<file path="config.mk">
export PLATFORM = ihp-sg13g2
export DESIGN_NAME = irq_prio_encoder
export DESIGN_NICKNAME = d
export VERILOG_FILES = /design/src/rtl/bankp_irq_pkg.sv /design/src/rtl/sync_fall_det.sv /design/src/rtl/irq_prio_encoder.sv
export SDC_FILE = /design/constraint.sdc
export NUM_CORES = 1
export LEC_CHECK = 0
export BUFFER_PORTS_ARGS = -buffer_cell sg13g2_buf_2
export CAP_MARGIN = 20
export CORE_UTILIZATION = 38
export DETAILED_ROUTE_END_ITERATION = 6
export PLACE_DENSITY_LB_ADDON = 0.12
export RECOVER_POWER = 50
export SYNTH_ARGS = -nofsm -noshare
export SYNTH_HDL_FRONTEND = slang
export SYNTH_SLANG_ARGS = --single-unit
</file>
<file path="constraint.sdc">
create_clock -name clk -period 1.9 [get_ports clk]
set_input_delay 0.095 -clock clk [delete_from_list [all_inputs] [get_ports clk]]
set_output_delay 0.095 -clock clk [all_outputs]
set_load 0.01 [all_outputs]
</file>
<file path="src/rtl/bankp_irq_pkg.sv">
`default_nettype none
// ============================================================================
//  Module      : bankp_irq_pkg
//  Description : Shared types and constants for the interrupt priority
//                encoder: handshake state enum, request/code widths, the
//                default vector base, and the priority-encode helper.
//  Revision    : 1.0 - initial release
// ============================================================================
package bankp_irq_pkg;

    localparam int         NUM_REQ       = 8;
    localparam int         CODE_W        = 3;
    localparam logic [7:0] VEC_BASE_DFLT = 8'hE0;

    typedef enum logic [1:0] {
        IDLE = 2'd0,
        REQ  = 2'd1,
        ACK  = 2'd2
    } irq_state_t;

    // Index of the highest set bit; bit NUM_REQ-1 has top priority.
    // Returns 0 for an all-zero input (callers qualify with |vec).
    function automatic logic [CODE_W-1:0] prio_encode(input logic [NUM_REQ-1:0] vec);
        logic [CODE_W-1:0] idx;
        idx = '0;
        for (int i = 0; i < NUM_REQ; i++) begin
            if (vec[i]) begin
                idx = CODE_W'(i);
            end
        end
        return idx;
    endfunction

endpackage
`default_nettype wire

</file>
<file path="src/rtl/sync_fall_det.sv">
`default_nettype none
// ============================================================================
//  Module      : sync_fall_det
//  Description : Per-bit 2-flop synchroniser plus history flop, producing a
//                one-cycle pulse on each falling edge of an asynchronous
//                active-low input. All flops reset to 1 so a line held low
//                through reset is seen as exactly one fall after release.
//  Ports       : clk       - system clock
//                rst       - asynchronous active-high reset
//                i_async_n - asynchronous active-low inputs
//                o_fall    - one-cycle fall pulse per bit
//  Revision    : 1.0 - initial release
// ============================================================================
module sync_fall_det #(
    parameter int WIDTH = 8
) (
    input  logic             clk,
    input  logic             rst,
    input  logic [WIDTH-1:0] i_async_n,
    output logic [WIDTH-1:0] o_fall
);

    logic [WIDTH-1:0] r_sync1;
    logic [WIDTH-1:0] r_sync2;
    logic [WIDTH-1:0] r_hist;

    always_ff @(posedge clk or posedge rst) begin
        if (rst) begin
            r_sync1 <= '1;
            r_sync2 <= '1;
            r_hist  <= '1;
        end else begin
            r_sync1 <= i_async_n;
            r_sync2 <= r_sync1;
            r_hist  <= r_sync2;
        end
    end

    // Previously high, now low: a request edge.
    assign o_fall = r_hist & ~r_sync2;

endmodule
`default_nettype wire

</file>
<file path="src/rtl/irq_prio_encoder.sv">
`default_nettype none
// ============================================================================
//  Module      : irq_prio_encoder
//  Description : Registered 8-to-3 priority encoder with Z80 IM2-style
//                interrupt handshake. Request edges are latched as pending
//                bits; the highest pending source drives int_n and, on
//                acknowledge, is captured into the vector and cleared.
//  Ports       : clk       - system clock
//                reset     - asynchronous active-high reset
//                req_n     - async active-low requests, bit 7 highest
//                ei_n      - active-low encoder enable
//                ack       - CPU interrupt acknowledge level
//                clr_all   - synchronous clear of all pending bits
//                int_n     - active-low interrupt to CPU (registered)
//                gs_n      - active-low "something pending" (registered)
//                code      - index of highest pending request (registered)
//                vector    - VEC_BASE | (acked code << 1) (registered)
//                vec_valid - high while vector holds an acknowledged code
//                pending   - pending-bit register
//  Revision    : 1.0 - initial release
// ============================================================================
module irq_prio_encoder
    import bankp_irq_pkg::*;
#(
    parameter int         NUM_REQ  = bankp_irq_pkg::NUM_REQ,   // fixed at 8
    parameter logic [7:0] VEC_BASE = bankp_irq_pkg::VEC_BASE_DFLT // low nibble must be 0
) (
    input  logic               clk,
    input  logic               reset,
    input  logic [NUM_REQ-1:0] req_n,
    input  logic               ei_n,
    input  logic               ack,
    input  logic               clr_all,
    output logic               int_n,
    output logic               gs_n,
    output logic [CODE_W-1:0]  code,
    output logic [7:0]         vector,
    output logic               vec_valid,
    output logic [NUM_REQ-1:0] pending
);

    logic [NUM_REQ-1:0] w_fall;
    logic [NUM_REQ-1:0] w_clr_mask;
    logic [NUM_REQ-1:0] w_pend_next;
    logic [CODE_W-1:0]  w_code_now;
    logic               w_capture;
    irq_state_t         w_state_next;

    logic [NUM_REQ-1:0] r_pending;
    irq_state_t         r_state;
    logic               r_int_n;
    logic               r_gs_n;
    logic [CODE_W-1:0]  r_code;
    logic [7:0]         r_vector;
    logic               r_vec_valid;

    sync_fall_det #(
        .WIDTH (NUM_REQ)
    ) u_sync_fall_det (
        .clk       (clk),
        .rst       (reset),
        .i_async_n (req_n),
        .o_fall    (w_fall)
    );

    // Combinational encode of the current pending set; this is what an
    // acknowledge captures, so a late higher-priority edge is honoured.
    assign w_code_now = prio_encode(r_pending);

    // Handshake next-state logic.
    always_comb begin
        w_state_next = r_state;
        w_capture    = 1'b0;
        case (r_state)
            IDLE: begin
                if ((|r_pending) && !ei_n) begin
                    w_state_next = REQ;
                end
            end
            REQ: begin
                // Losing enable or the pending set wins over a coincident ack.
                if (ei_n || (r_pending == '0)) begin
                    w_state_next = IDLE;
                end else if (ack) begin
                    w_state_next = ACK;
                    w_capture    = 1'b1;
                end
            end
            ACK: begin
                // ack held high stays here: no second capture.
                if (!ack) begin
                    w_state_next = IDLE;
                end
            end
            default: begin
                w_state_next = IDLE;
            end
        endcase
    end

    // Pending update: clears first, then new edges OR'd in so a fresh
    // request on the same bit survives its own acknowledge or clr_all.
    always_comb begin
        w_clr_mask = '0;
        if (clr_all) begin
            w_clr_mask = '1;
        end
        if (w_capture) begin
            w_clr_mask[w_code_now] = 1'b1;
        end
        w_pend_next = (r_pending & ~w_clr_mask) | w_fall;
    end

    always_ff @(posedge clk or posedge reset) begin
        if (reset) begin
            r_state <= IDLE;
        end else begin
            r_state <= w_state_next;
        end
    end

    always_ff @(posedge clk or posedge reset) begin
        if (reset) begin
            r_pending   <= '0;
            r_int_n     <= 1'b1;
            r_gs_n      <= 1'b1;
            r_code      <= '0;
            r_vector    <= VEC_BASE;
            r_vec_valid <= 1'b0;
        end else begin
            r_pending   <= w_pend_next;
            r_int_n     <= (w_state_next != REQ);
            r_gs_n      <= ~(|r_pending);
            r_code      <= w_code_now;
            r_vec_valid <= (w_state_next == ACK);
            if (w_capture) begin
                r_vector <= VEC_BASE | {{(7 - CODE_W){1'b0}}, w_code_now, 1'b0};
            end
        end
    end

    assign int_n     = r_int_n;
    assign gs_n      = r_gs_n;
    assign code      = r_code;
    assign vector    = r_vector;
    assign vec_valid = r_vec_valid;
    assign pending   = r_pending;

endmodule
`default_nettype wire

</file>
==> flow_summary_export.csv, run 1 <==
group,metric,value,unit
clocking,clk_latency,0.22,ns
place,io_buffers,29,
routing,routed_via_density,5.305,
finish,fin_area,3295,sq um
sta,finalClockSkew,0.002149,ns
sta,timing.slew.headroom,90.76,%
place,dpl.cell_count,154,
critical_path,crit_type,"reg -> reg",
logic_synthesis,synth_seq_area_share,75.50,%
clocking,numClockSinks,42,
critical_path,crit_path_start_kind,"flop",
global_routing,grt_usage,4.168,%
critical_path,cp.arrival,1.16,ns
logic_synthesis,synth_common_cells,"dfrbpq_1 (42), inv_1 (20), o21ai_1 (11)",
global_routing,grt_pass1_wl,6213,um
logic_synthesis,synth_area_leader_cell,"dfrbpq_1",
critical_path,crit_required,2.01,ns
global_routing,grt-ovfl-total,0,
sta,report.final.slew_viol_count,0,
logic_synthesis,yosysMostFrequentCell,"dfrbpq_1",
floorplanning,design.core.area,6985,sq um
logic_synthesis,synth_area_per_cell,22.52,sq um
job,cap_violations,0,
finish,regArea,2058,sq um
global_routing,grt_max_degree,9,
place,place_congestion,0.4872,
floorplanning,tap-cell-count,0,
clocking,cts_tree,"built",
logic_synthesis,synth_top_area_share,75.50,%
sta,rsz0062_at_grt,"no",
floorplanning,rows,22,
routing,drtAntennaViolNets,0,
sta,drv_fanout,0,
finish,n_antenna_cell,0,
sta,finalHoldViolations,0,
floorplanning,die_area,14320,sq um
logic_synthesis,synth_ff_type,"dfrbpq_1",
logic_synthesis,ys_types,24,
hold_path,min_path_type,"in -> reg",
routing,wirelength,3918,um
finish,area_growth,20.91,%
clocking,ctsResizeCount,0,
sta,setup_violations,0,
power,p_leak,247.0,nW
routing,drt-initial-drc-count,44,
global_routing,antenna_found_initial,0,
place,placed_area,3017,sq um
floorplanning,die_y,119.7,um
routing,wl_per_cell,22.14,um
global_routing,grt_pass1_vias,994,
routing,dr.pass1.iters,4,
logic_synthesis,synth_area,2725,sq um
sta,worst_slew_pin_slew,0.2317,ns
clocking,postCtsSetupBuffers,0,
routing,wl_metal4,195,um
finish,fillers,414,
logic_synthesis,synth_cells,121,
finish,finalNonFillerCells,177,
sta,fin_crit_sh,55.63,%
clocking,cts-root-buf,"buf_4",
logic_synthesis,synthTopCellsByArea,"dfrbpq_1 (76%), inv_1 (4.0%), o21ai_1 (3.7%)",
finish,multi_input_area,508.0,sq um
critical_path,cp_max_fo,6,
finish,nNetsFinal,186,
clocking,h-tree-depth,3,
logic_synthesis,synth-warning-count,1,
floorplanning,start_util,39.01,%
critical_path,critPathCaptureType,"flop",
clocking,cts_made_buffers,9,
finish,layout-drive-gt1-share,17.51,%
clocking,clockBufferDepth,2,
outcome,status,"finished clean",
routing,metal2_length,2037,um
clocking,path_clk_slew,0.04,ns
logic_synthesis,ys_ff_latch,42,
power,p_per_area,545.9,nW/um^2
floorplanning,die_width,119.7,um
routing,top_layer_used,"Metal4",
place,hpwl,2903,um
routing,vias,939,
clocking,hold_buffers,8,
sta,fmax,946.1,MHz
sta,fin_tns_setup,0,ns
routing,drc,0,
power,vdd_drop_max,3923,uV
routing,wl_metal3,1685,um
floorplanning,pin_count,35,
sta,fin_crit,1.057,ns
## layout make-up
class	count	share of cell area, %
multi-input cells	52	15.42
clock buffers	9	3.965
tie cells	5	1.101
clock inverters	6	0.9912
inverters	20	3.304
flip-flops and latches	42	62.44
repair buffers	43	12.78
## power breakdown
part | switching [W] | internal [W]
registers | 0.0000292 | 0.00126
clock network | 0.000192 | 0.000183
logic | 0.0000709 | 0.0000660
total | 0.000292 | 0.00151
## critical path, cell delays in order, from the launching register on
cell	delay, ns
dfrbpq_1	0.22
nor4_2	0.21
nand4_1	0.27
nor3_1	0.16
a21oi_1	0.08
## path summary, 6_finish.rpt
kind                                                 start                          to  slack (ns)  cells past startpoint
worst max-delay path                            pending[7]                  pending[0]        0.84                      4
worst min-delay path                                   ack                  r_state[1]        0.07                      3
worst max register to register                  pending[7]                  pending[0]        0.84                      4
worst min register to register  u_sync_fall_det.r_sync1[1]  u_sync_fall_det.r_sync2[1]        0.20                      0
max in group asynchronous                            reset                       int_n        1.19                      4
min in group asynchronous                            reset   u_sync_fall_det.r_hist[0]        0.21                      2
## registers in the layout, indices dropped and copies added, names as in the netlist
signal	cells
int_n	1
u_sync_fall_det.r_sync1	8
pending	8
code	3
u_sync_fall_det.r_hist	8
vector	3
gs_n	1
u_sync_fall_det.r_sync2	8
r_state	2
## cells in the final DEF, fill, tap and decap left out, types with 2 or more instances in the layout
cell type / synthesis / layout
a22oi_1: 2 / 2
buf_1: 5 / 15
tiehi: 1 / 3
dlygate4sd3_1: 0 / 8
dfrbpq_1: 42 / 42
nand3_1: 3 / 3
tielo: 1 / 2
buf_2: 0 / 20
nor3_1: 2 / 2
mux2_1: 2 / 2
nor2_1: 4 / 4
inv_1: 20 / 26
nand2_1: 5 / 5
nand4_1: 2 / 2
o21ai_1: 11 / 11
buf_4: 0 / 9
a21oi_1: 5 / 5
nor2b_1: 7 / 7
## cell families after synthesis
logic type | after synthesis | synth area share, %
flops | 42 | 75.50
other cells | 2 | 0.5326
compound gates | 19 | 6.589
simple gates | 31 | 10.72
mux | 2 | 1.332
buf+inv | 25 | 5.326
## metrics by stage
step           total power (W)  hold slack, ns  util (%)  setup WS (ns)
6_report              0.001799         0.07494     47.17         0.8431
5_1_grt               0.001875         0.05447     47.17         0.7355
4_1_cts               0.001828         0.06167     47.40         0.8426
3_5_place_dp          0.001437          0.1842     43.19         0.8594
3_3_place_gp          0.001434          0.1838     43.19         0.8821
2_1_floorplan         0.001367          0.1458         -         0.8650
## routing by layer
layer	track usage [%]	vias up
Metal2	10.35	389
Metal4	0.3674	0
Metal1	-	525
Metal5	0	-
Metal3	6.461	25
(Power assumes the default switching activity.)
==> run 2, diff against run 1 <==
==> constraint.sdc (replaced) <==
create_clock -name clk -period 1 [get_ports clk]
set_input_delay 0.05 -clock clk [delete_from_list [all_inputs] [get_ports clk]]
set_output_delay 0.05 -clock clk [all_outputs]
set_load 0.01 [all_outputs]
==> run 2 against run 1 <==
Fmax up 16%. Power up 93%. Utilization up 2.1 points. Via count up 4.6%. Sequential power up 89%. Wire length up 6.0%. Clock skew up 0.00052 ns. Clock power up 92%. Critical endpoint is now vector[2].
==> flow_summary_export.csv, run 2 (synthesis gave the netlist of run 1 again) <==
group,metric,value,unit
outcome,status,"finished clean",
power,pwr-share-seq,70.3,%
finish,n_antenna_cell,0,
sta,fin_crit_sh,91.46,%
sta,fin_tns_setup,0,ns
sta,worst_slew_pin_slew,0.2228,ns
clocking,numClockSinks,42,
place,placed_area,3123,sq um
sta,report.final.slew_viol_count,0,
routing,drc,0,
place,hpwl,3069,um
place,io_buffers,29,
sta,finalClockSkew,0.002672,ns
floorplanning,tap-cell-count,0,
job,cap_violations,0,
floorplanning,pin_count,35,
power,internal_power,0.002890,W
finish,nNetsFinal,199,
floorplanning,rows,22,
sta,rsz0062_at_grt,"no",
routing,dr.pass1.iters,4,
routing,wl_metal4,91,um
power,pwr-share-comb,8.9,%
global_routing,antenna_found_initial,0,
clocking,cts-root-buf,"buf_4",
power,power.share.clock,20.8,%
power,swShare,16.58,%
floorplanning,die_width,119.7,um
clocking,cts_tree,"built",
global_routing,grt_pass1_wl,6508,um
floorplanning,die_y,119.7,um
routing,wl_per_cell,21.86,um
hold_path,min_path_type,"in -> reg",
routing,drt-initial-drc-count,67,
routing,wl_metal3,1682,um
floorplanning,design.core.area,6985,sq um
routing,metal2_length,2379,um
routing,wirelength,4154,um
power,p_sw,0.0005744,W
power,p_leak,240.4,nW
floorplanning,start_util,39.01,%
place,place_congestion,0.4922,
finish,postLayoutCoreUtil,49.22,%
sta,drv_fanout,0,
clocking,h-tree-depth,3,
critical_path,critPathCaptureType,"flop",
clocking,cts_made_buffers,9,
power,p_per_area,1008,nW/um^2
finish,final_cell_mix,"dfrbpq_1 (42), buf_2 (30), inv_1 (26)",
global_routing,grt_usage,4.363,%
clocking,path_clk_slew,0.04,ns
critical_path,cp_max_fo,3,
power,vdd_drop_max,4615,uV
global_routing,grt_max_degree,9,
critical_path,crit_type,"reg -> reg",
sta,fmax,1093,MHz
clocking,clk_latency,0.22,ns
critical_path,crit_required,1.11,ns
finish,fin_area,3438,sq um
sta,setup_violations,0,
floorplanning,die_area,14320,sq um
critical_path,cp.arrival,1.02,ns
sta,timing.slew.headroom,91.11,%
finish,layout-drive-gt1-share,23.68,%
finish,final_common_cell,"dfrbpq_1",
routing,drtAntennaViolNets,0,
critical_path,crit_path_start_kind,"flop",
routing,vias,982,
clocking,clockBufferDepth,2,
finish,area_growth,26.17,%
global_routing,grt-ovfl-total,0,
routing,routed_via_density,5.168,
global_routing,grt_pass1_vias,1020,
sta,fin_crit,0.9146,ns
sta,finalHoldViolations,0,
finish,fillers,403,
run 2: layout make-up:
cell class	instances	area [sq um]	share of cell area [%]
Sequential cell	42	2058	59.84
Timing Repair Buffer	56	540.7	15.73
Inverter	20	108.9	3.166
Multi-Input combinational cell	52	531.6	15.46
Tie cell	5	36.29	1.055
Clock buffer	9	130.6	3.799
Clock inverter	6	32.66	0.9499
run 2: layer usage:
layer	GRT usage (%)	vias up	part of all wire [%]
Metal4	0.2338	0	2.2
Metal1	-	551	-
Metal5	0	-	0
Metal3	6.131	18	40
Metal2	11.82	413	57
run 2: worst paths after layout:
check	start	cells after the start	slack (ns)	to
setup / recovery	pending[7]	5	0.09	vector[2]
hold / removal	ack	3	0.04	r_state[1]
max in group asynchronous	reset	4	0.32	r_state[1]
min in group asynchronous	reset	2	0.16	u_sync_fall_det.r_sync2[3]
setup reg to reg	pending[7]	5	0.09	vector[2]
hold reg to reg	u_sync_fall_det.r_sync1[2]	0	0.19	u_sync_fall_det.r_sync2[2]
run 2: power by group through the flow:
stage          clock, W  sequential, W  combinational, W
3_5_place_dp          0        0.00246          0.000293
5_1_grt        0.000814        0.00245          0.000346
2_1_floorplan         0        0.00248          0.000117
6_report       0.000720        0.00244          0.000308
3_3_place_gp          0        0.00245          0.000291
4_1_cts        0.000747        0.00244          0.000315
run 2: per-stage QoR:
stage	total power [W]	instances	setup WS [ns]	hold slack, ns
4_1_cts	0.003500	190	0.0004265	0.02488
3_5_place_dp	0.002752	166	0.02571	0.1582
5_1_grt	0.003607	190	0.002143	0.03384
6_report	0.003464	190	0.08540	0.03630
3_3_place_gp	0.002746	166	0.04816	0.1576
2_1_floorplan	0.002596	124	0.01004	0.1008
run 2: worst max-delay path: stages (launching register included):
cell      delay [ns]
dfrbpq_1        0.19
nor4_2          0.16
buf_2           0.12
nand2_1         0.09
nand2b_2        0.07
mux2_1          0.17
run 2: repair_timing:
action	in CTS	in global routing
setup buffers	1	0
resized for setup	0	4
endpoints found under the hold margin	8	0
hold buffers	8	0
pin swaps	1	2
endpoints found under the setup margin	1	3
==> run 3, diff against run 2 <==
--- a/config.mk
+++ b/config.mk
@@ -7,7 +7,9 @@
 export LEC_CHECK = 0
 export BUFFER_PORTS_ARGS = -buffer_cell sg13g2_buf_2
 export CAP_MARGIN = 20
-export CORE_UTILIZATION = 38
+export CELL_PAD_IN_SITES_DETAIL_PLACEMENT = 0
+export CELL_PAD_IN_SITES_GLOBAL_PLACEMENT = 2
+export CORE_UTILIZATION = 37
 export DETAILED_ROUTE_END_ITERATION = 6
 export PLACE_DENSITY_LB_ADDON = 0.12
 export RECOVER_POWER = 50
==> run 3 against run 2 <==
Design area down 0.42%. Setup slack worse by 0.029 ns. Via count down 3.3%.
==> flow_summary_export.csv, run 3 (synthesis gave the netlist of run 1 again) <==
group,metric,value,unit
finish,layout-drive-gt1-share,23.94,%
sta,finalHoldViolations,0,
place,hpwl,3067,um
global_routing,grt_usage,4.410,%
hold_path,min-delay-start,"ack",
place,io_buffers,29,
clocking,cts_tree,"built",
global_routing,grt_pass1_vias,1060,
power,p_leak,248.5,nW
global_routing,antenna_found_initial,0,
critical_path,crit_type,"reg -> reg",
power,p_per_area,1010,nW/um^2
sta,fin_crit_sh,94.33,%
job,cap_violations,0,
floorplanning,die_y,120.8,um
sta,report.final.slew_viol_count,0,
outcome,status,"finished clean",
finish,final_cell_mix,"dfrbpq_1 (42), buf_2 (30), inv_1 (26)",
global_routing,grt-ovfl-total,0,
critical_path,rr_startpoint,"pending[5]",
sta,fin_tns_setup,0,ns
floorplanning,die_area,14600,sq um
sta,worst_slack,0.05668,ns
sta,drv_fanout,0,
clocking,cts-root-buf,"buf_4",
routing,vias,950,
finish,area_growth,25.63,%
routing,drc,0,
place,placed_area,3130,sq um
routing,wl_per_cell,21.99,um
floorplanning,tap-cell-count,0,
sta,timing.slew.headroom,91.07,%
floorplanning,pin_count,35,
routing,wirelength,4134,um
hold_path,min_path_type,"in -> reg",
critical_path,crit_path_start_kind,"flop",
global_routing,grt_pass1_wl,6739,um
finish,final_common_cell,"dfrbpq_1",
power,vdd_drop_max,7576,uV
critical_path,cp_cell_sequence,"nor4_2 -> nand4_1 -> buf_2 -> nor3_1 -> a21oi_1",
sta,rsz0062_at_grt,"no",
routing,dr.pass1.iters,4,
critical_path,cp_slowest_cell,"dfrbpq_1",
finish,postLayoutCoreUtil,48.19,%
routing,drt-initial-drc-count,22,
clocking,clk_latency,0.22,ns
global_routing,grt_max_degree,9,
sta,worst_slew_pin_slew,0.2239,ns
finish,finalNonFillerCells,188,
floorplanning,design.core.area,7105,sq um
critical_path,path_buf_inv,1,
clocking,path_clk_slew,0.04,ns
critical_path,cp.arrival,1.05,ns
clocking,clockBufferDepth,2,
floorplanning,start_util,38.36,%
critical_path,critPathCaptureType,"flop",
clocking,numClockSinks,42,
clocking,cts_made_buffers,9,
place,dpl.cell_count,164,
finish,fin_area,3424,sq um
sta,fin_crit,0.9433,ns
sta,setup_violations,0,
routing,routed_via_density,5.053,
place,post-place-ws,-0.01123,ns
routing,drtAntennaViolNets,0,
sta,fmax,1060,MHz
floorplanning,rows,22,
critical_path,crit_required,1.11,ns
sta,finalClockSkew,0.002747,ns
floorplanning,die_width,120.8,um
critical_path,critPathLaunch,"pending[5]",
critical_path,cp_top_family,"simple AND/OR/NAND/NOR gates",
critical_path,max_stage_delay,0.19,ns
finish,n_antenna_cell,0,
place,place_congestion,0.4780,
critical_path,cp_max_fo,4,
finish,nNetsFinal,197,
clocking,h-tree-depth,3,
-- run 3: per-stage QoR --
| stage | hold WS [ns] | total power, W |
|---|---|---|
| finish | 0.04010 | 0.003457 |
| global route | 0.03700 | 0.003600 |
| CTS | 0.03104 | 0.003500 |
| detailed placement | 0.1591 | 0.002757 |
| global placement | 0.1576 | 0.002753 |
| floorplan | 0.1008 | 0.002596 |
-- run 3: layout make-up --
cell class | count | area [sq um]
clock buffer | 9 | 130.6
clock inverter | 6 | 32.66
fill | 415 | 3681
inverter | 20 | 108.9
multi-input combinational | 52 | 531.6
sequential | 42 | 2058
tie | 5 | 36.29
timing repair buffer | 54 | 526.2
-- run 3: per-layer routing --
metal   up-vias  GRT usage, %  wire length [um]
Metal2      394         12.01              2415
Metal3       10         6.313              1618
Metal4        0             0                99
Metal5        -             0                 0
Metal1      546             -                 -
-- run 3: where the power goes --
| part | total, W | switching [W] | internal [W] |
|---|---|---|---|
| Combinational | 0.000311 | 0.000159 | 0.000152 |
| Sequential | 0.00243 | 0.0000427 | 0.00239 |
| Clock | 0.000715 | 0.000366 | 0.000348 |
-- run 3: worst reg2reg max path: stages (launching register included) --
cell and delay (ns):
dfrbpq_1 0.19, nor4_2 0.18, nand4_1 0.14, buf_2 0.12
nor3_1 0.11, a21oi_1 0.08
-- run 3: final timing paths --
path | end | depth (start not counted) | slack, ns
setup / recovery | pending[1] | 5 | 0.06
hold / removal | r_state[1] | 3 | 0.04
setup reg to reg | pending[1] | 5 | 0.06
hold reg to reg | u_sync_fall_det.r_sync2[2] | 0 | 0.20
max in group asynchronous | r_state[1] | 4 | 0.33
min in group asynchronous | u_sync_fall_det.r_sync2[2] | 2 | 0.14
-- run 3: repair_timing --
item,in CTS,in global routing
pin swaps,0,3
resized for setup,1,3
endpoints found under the hold margin,8,0
endpoints found under the setup margin,2,5
hold buffers,8,0
setup buffers,0,1
cloned,0,0
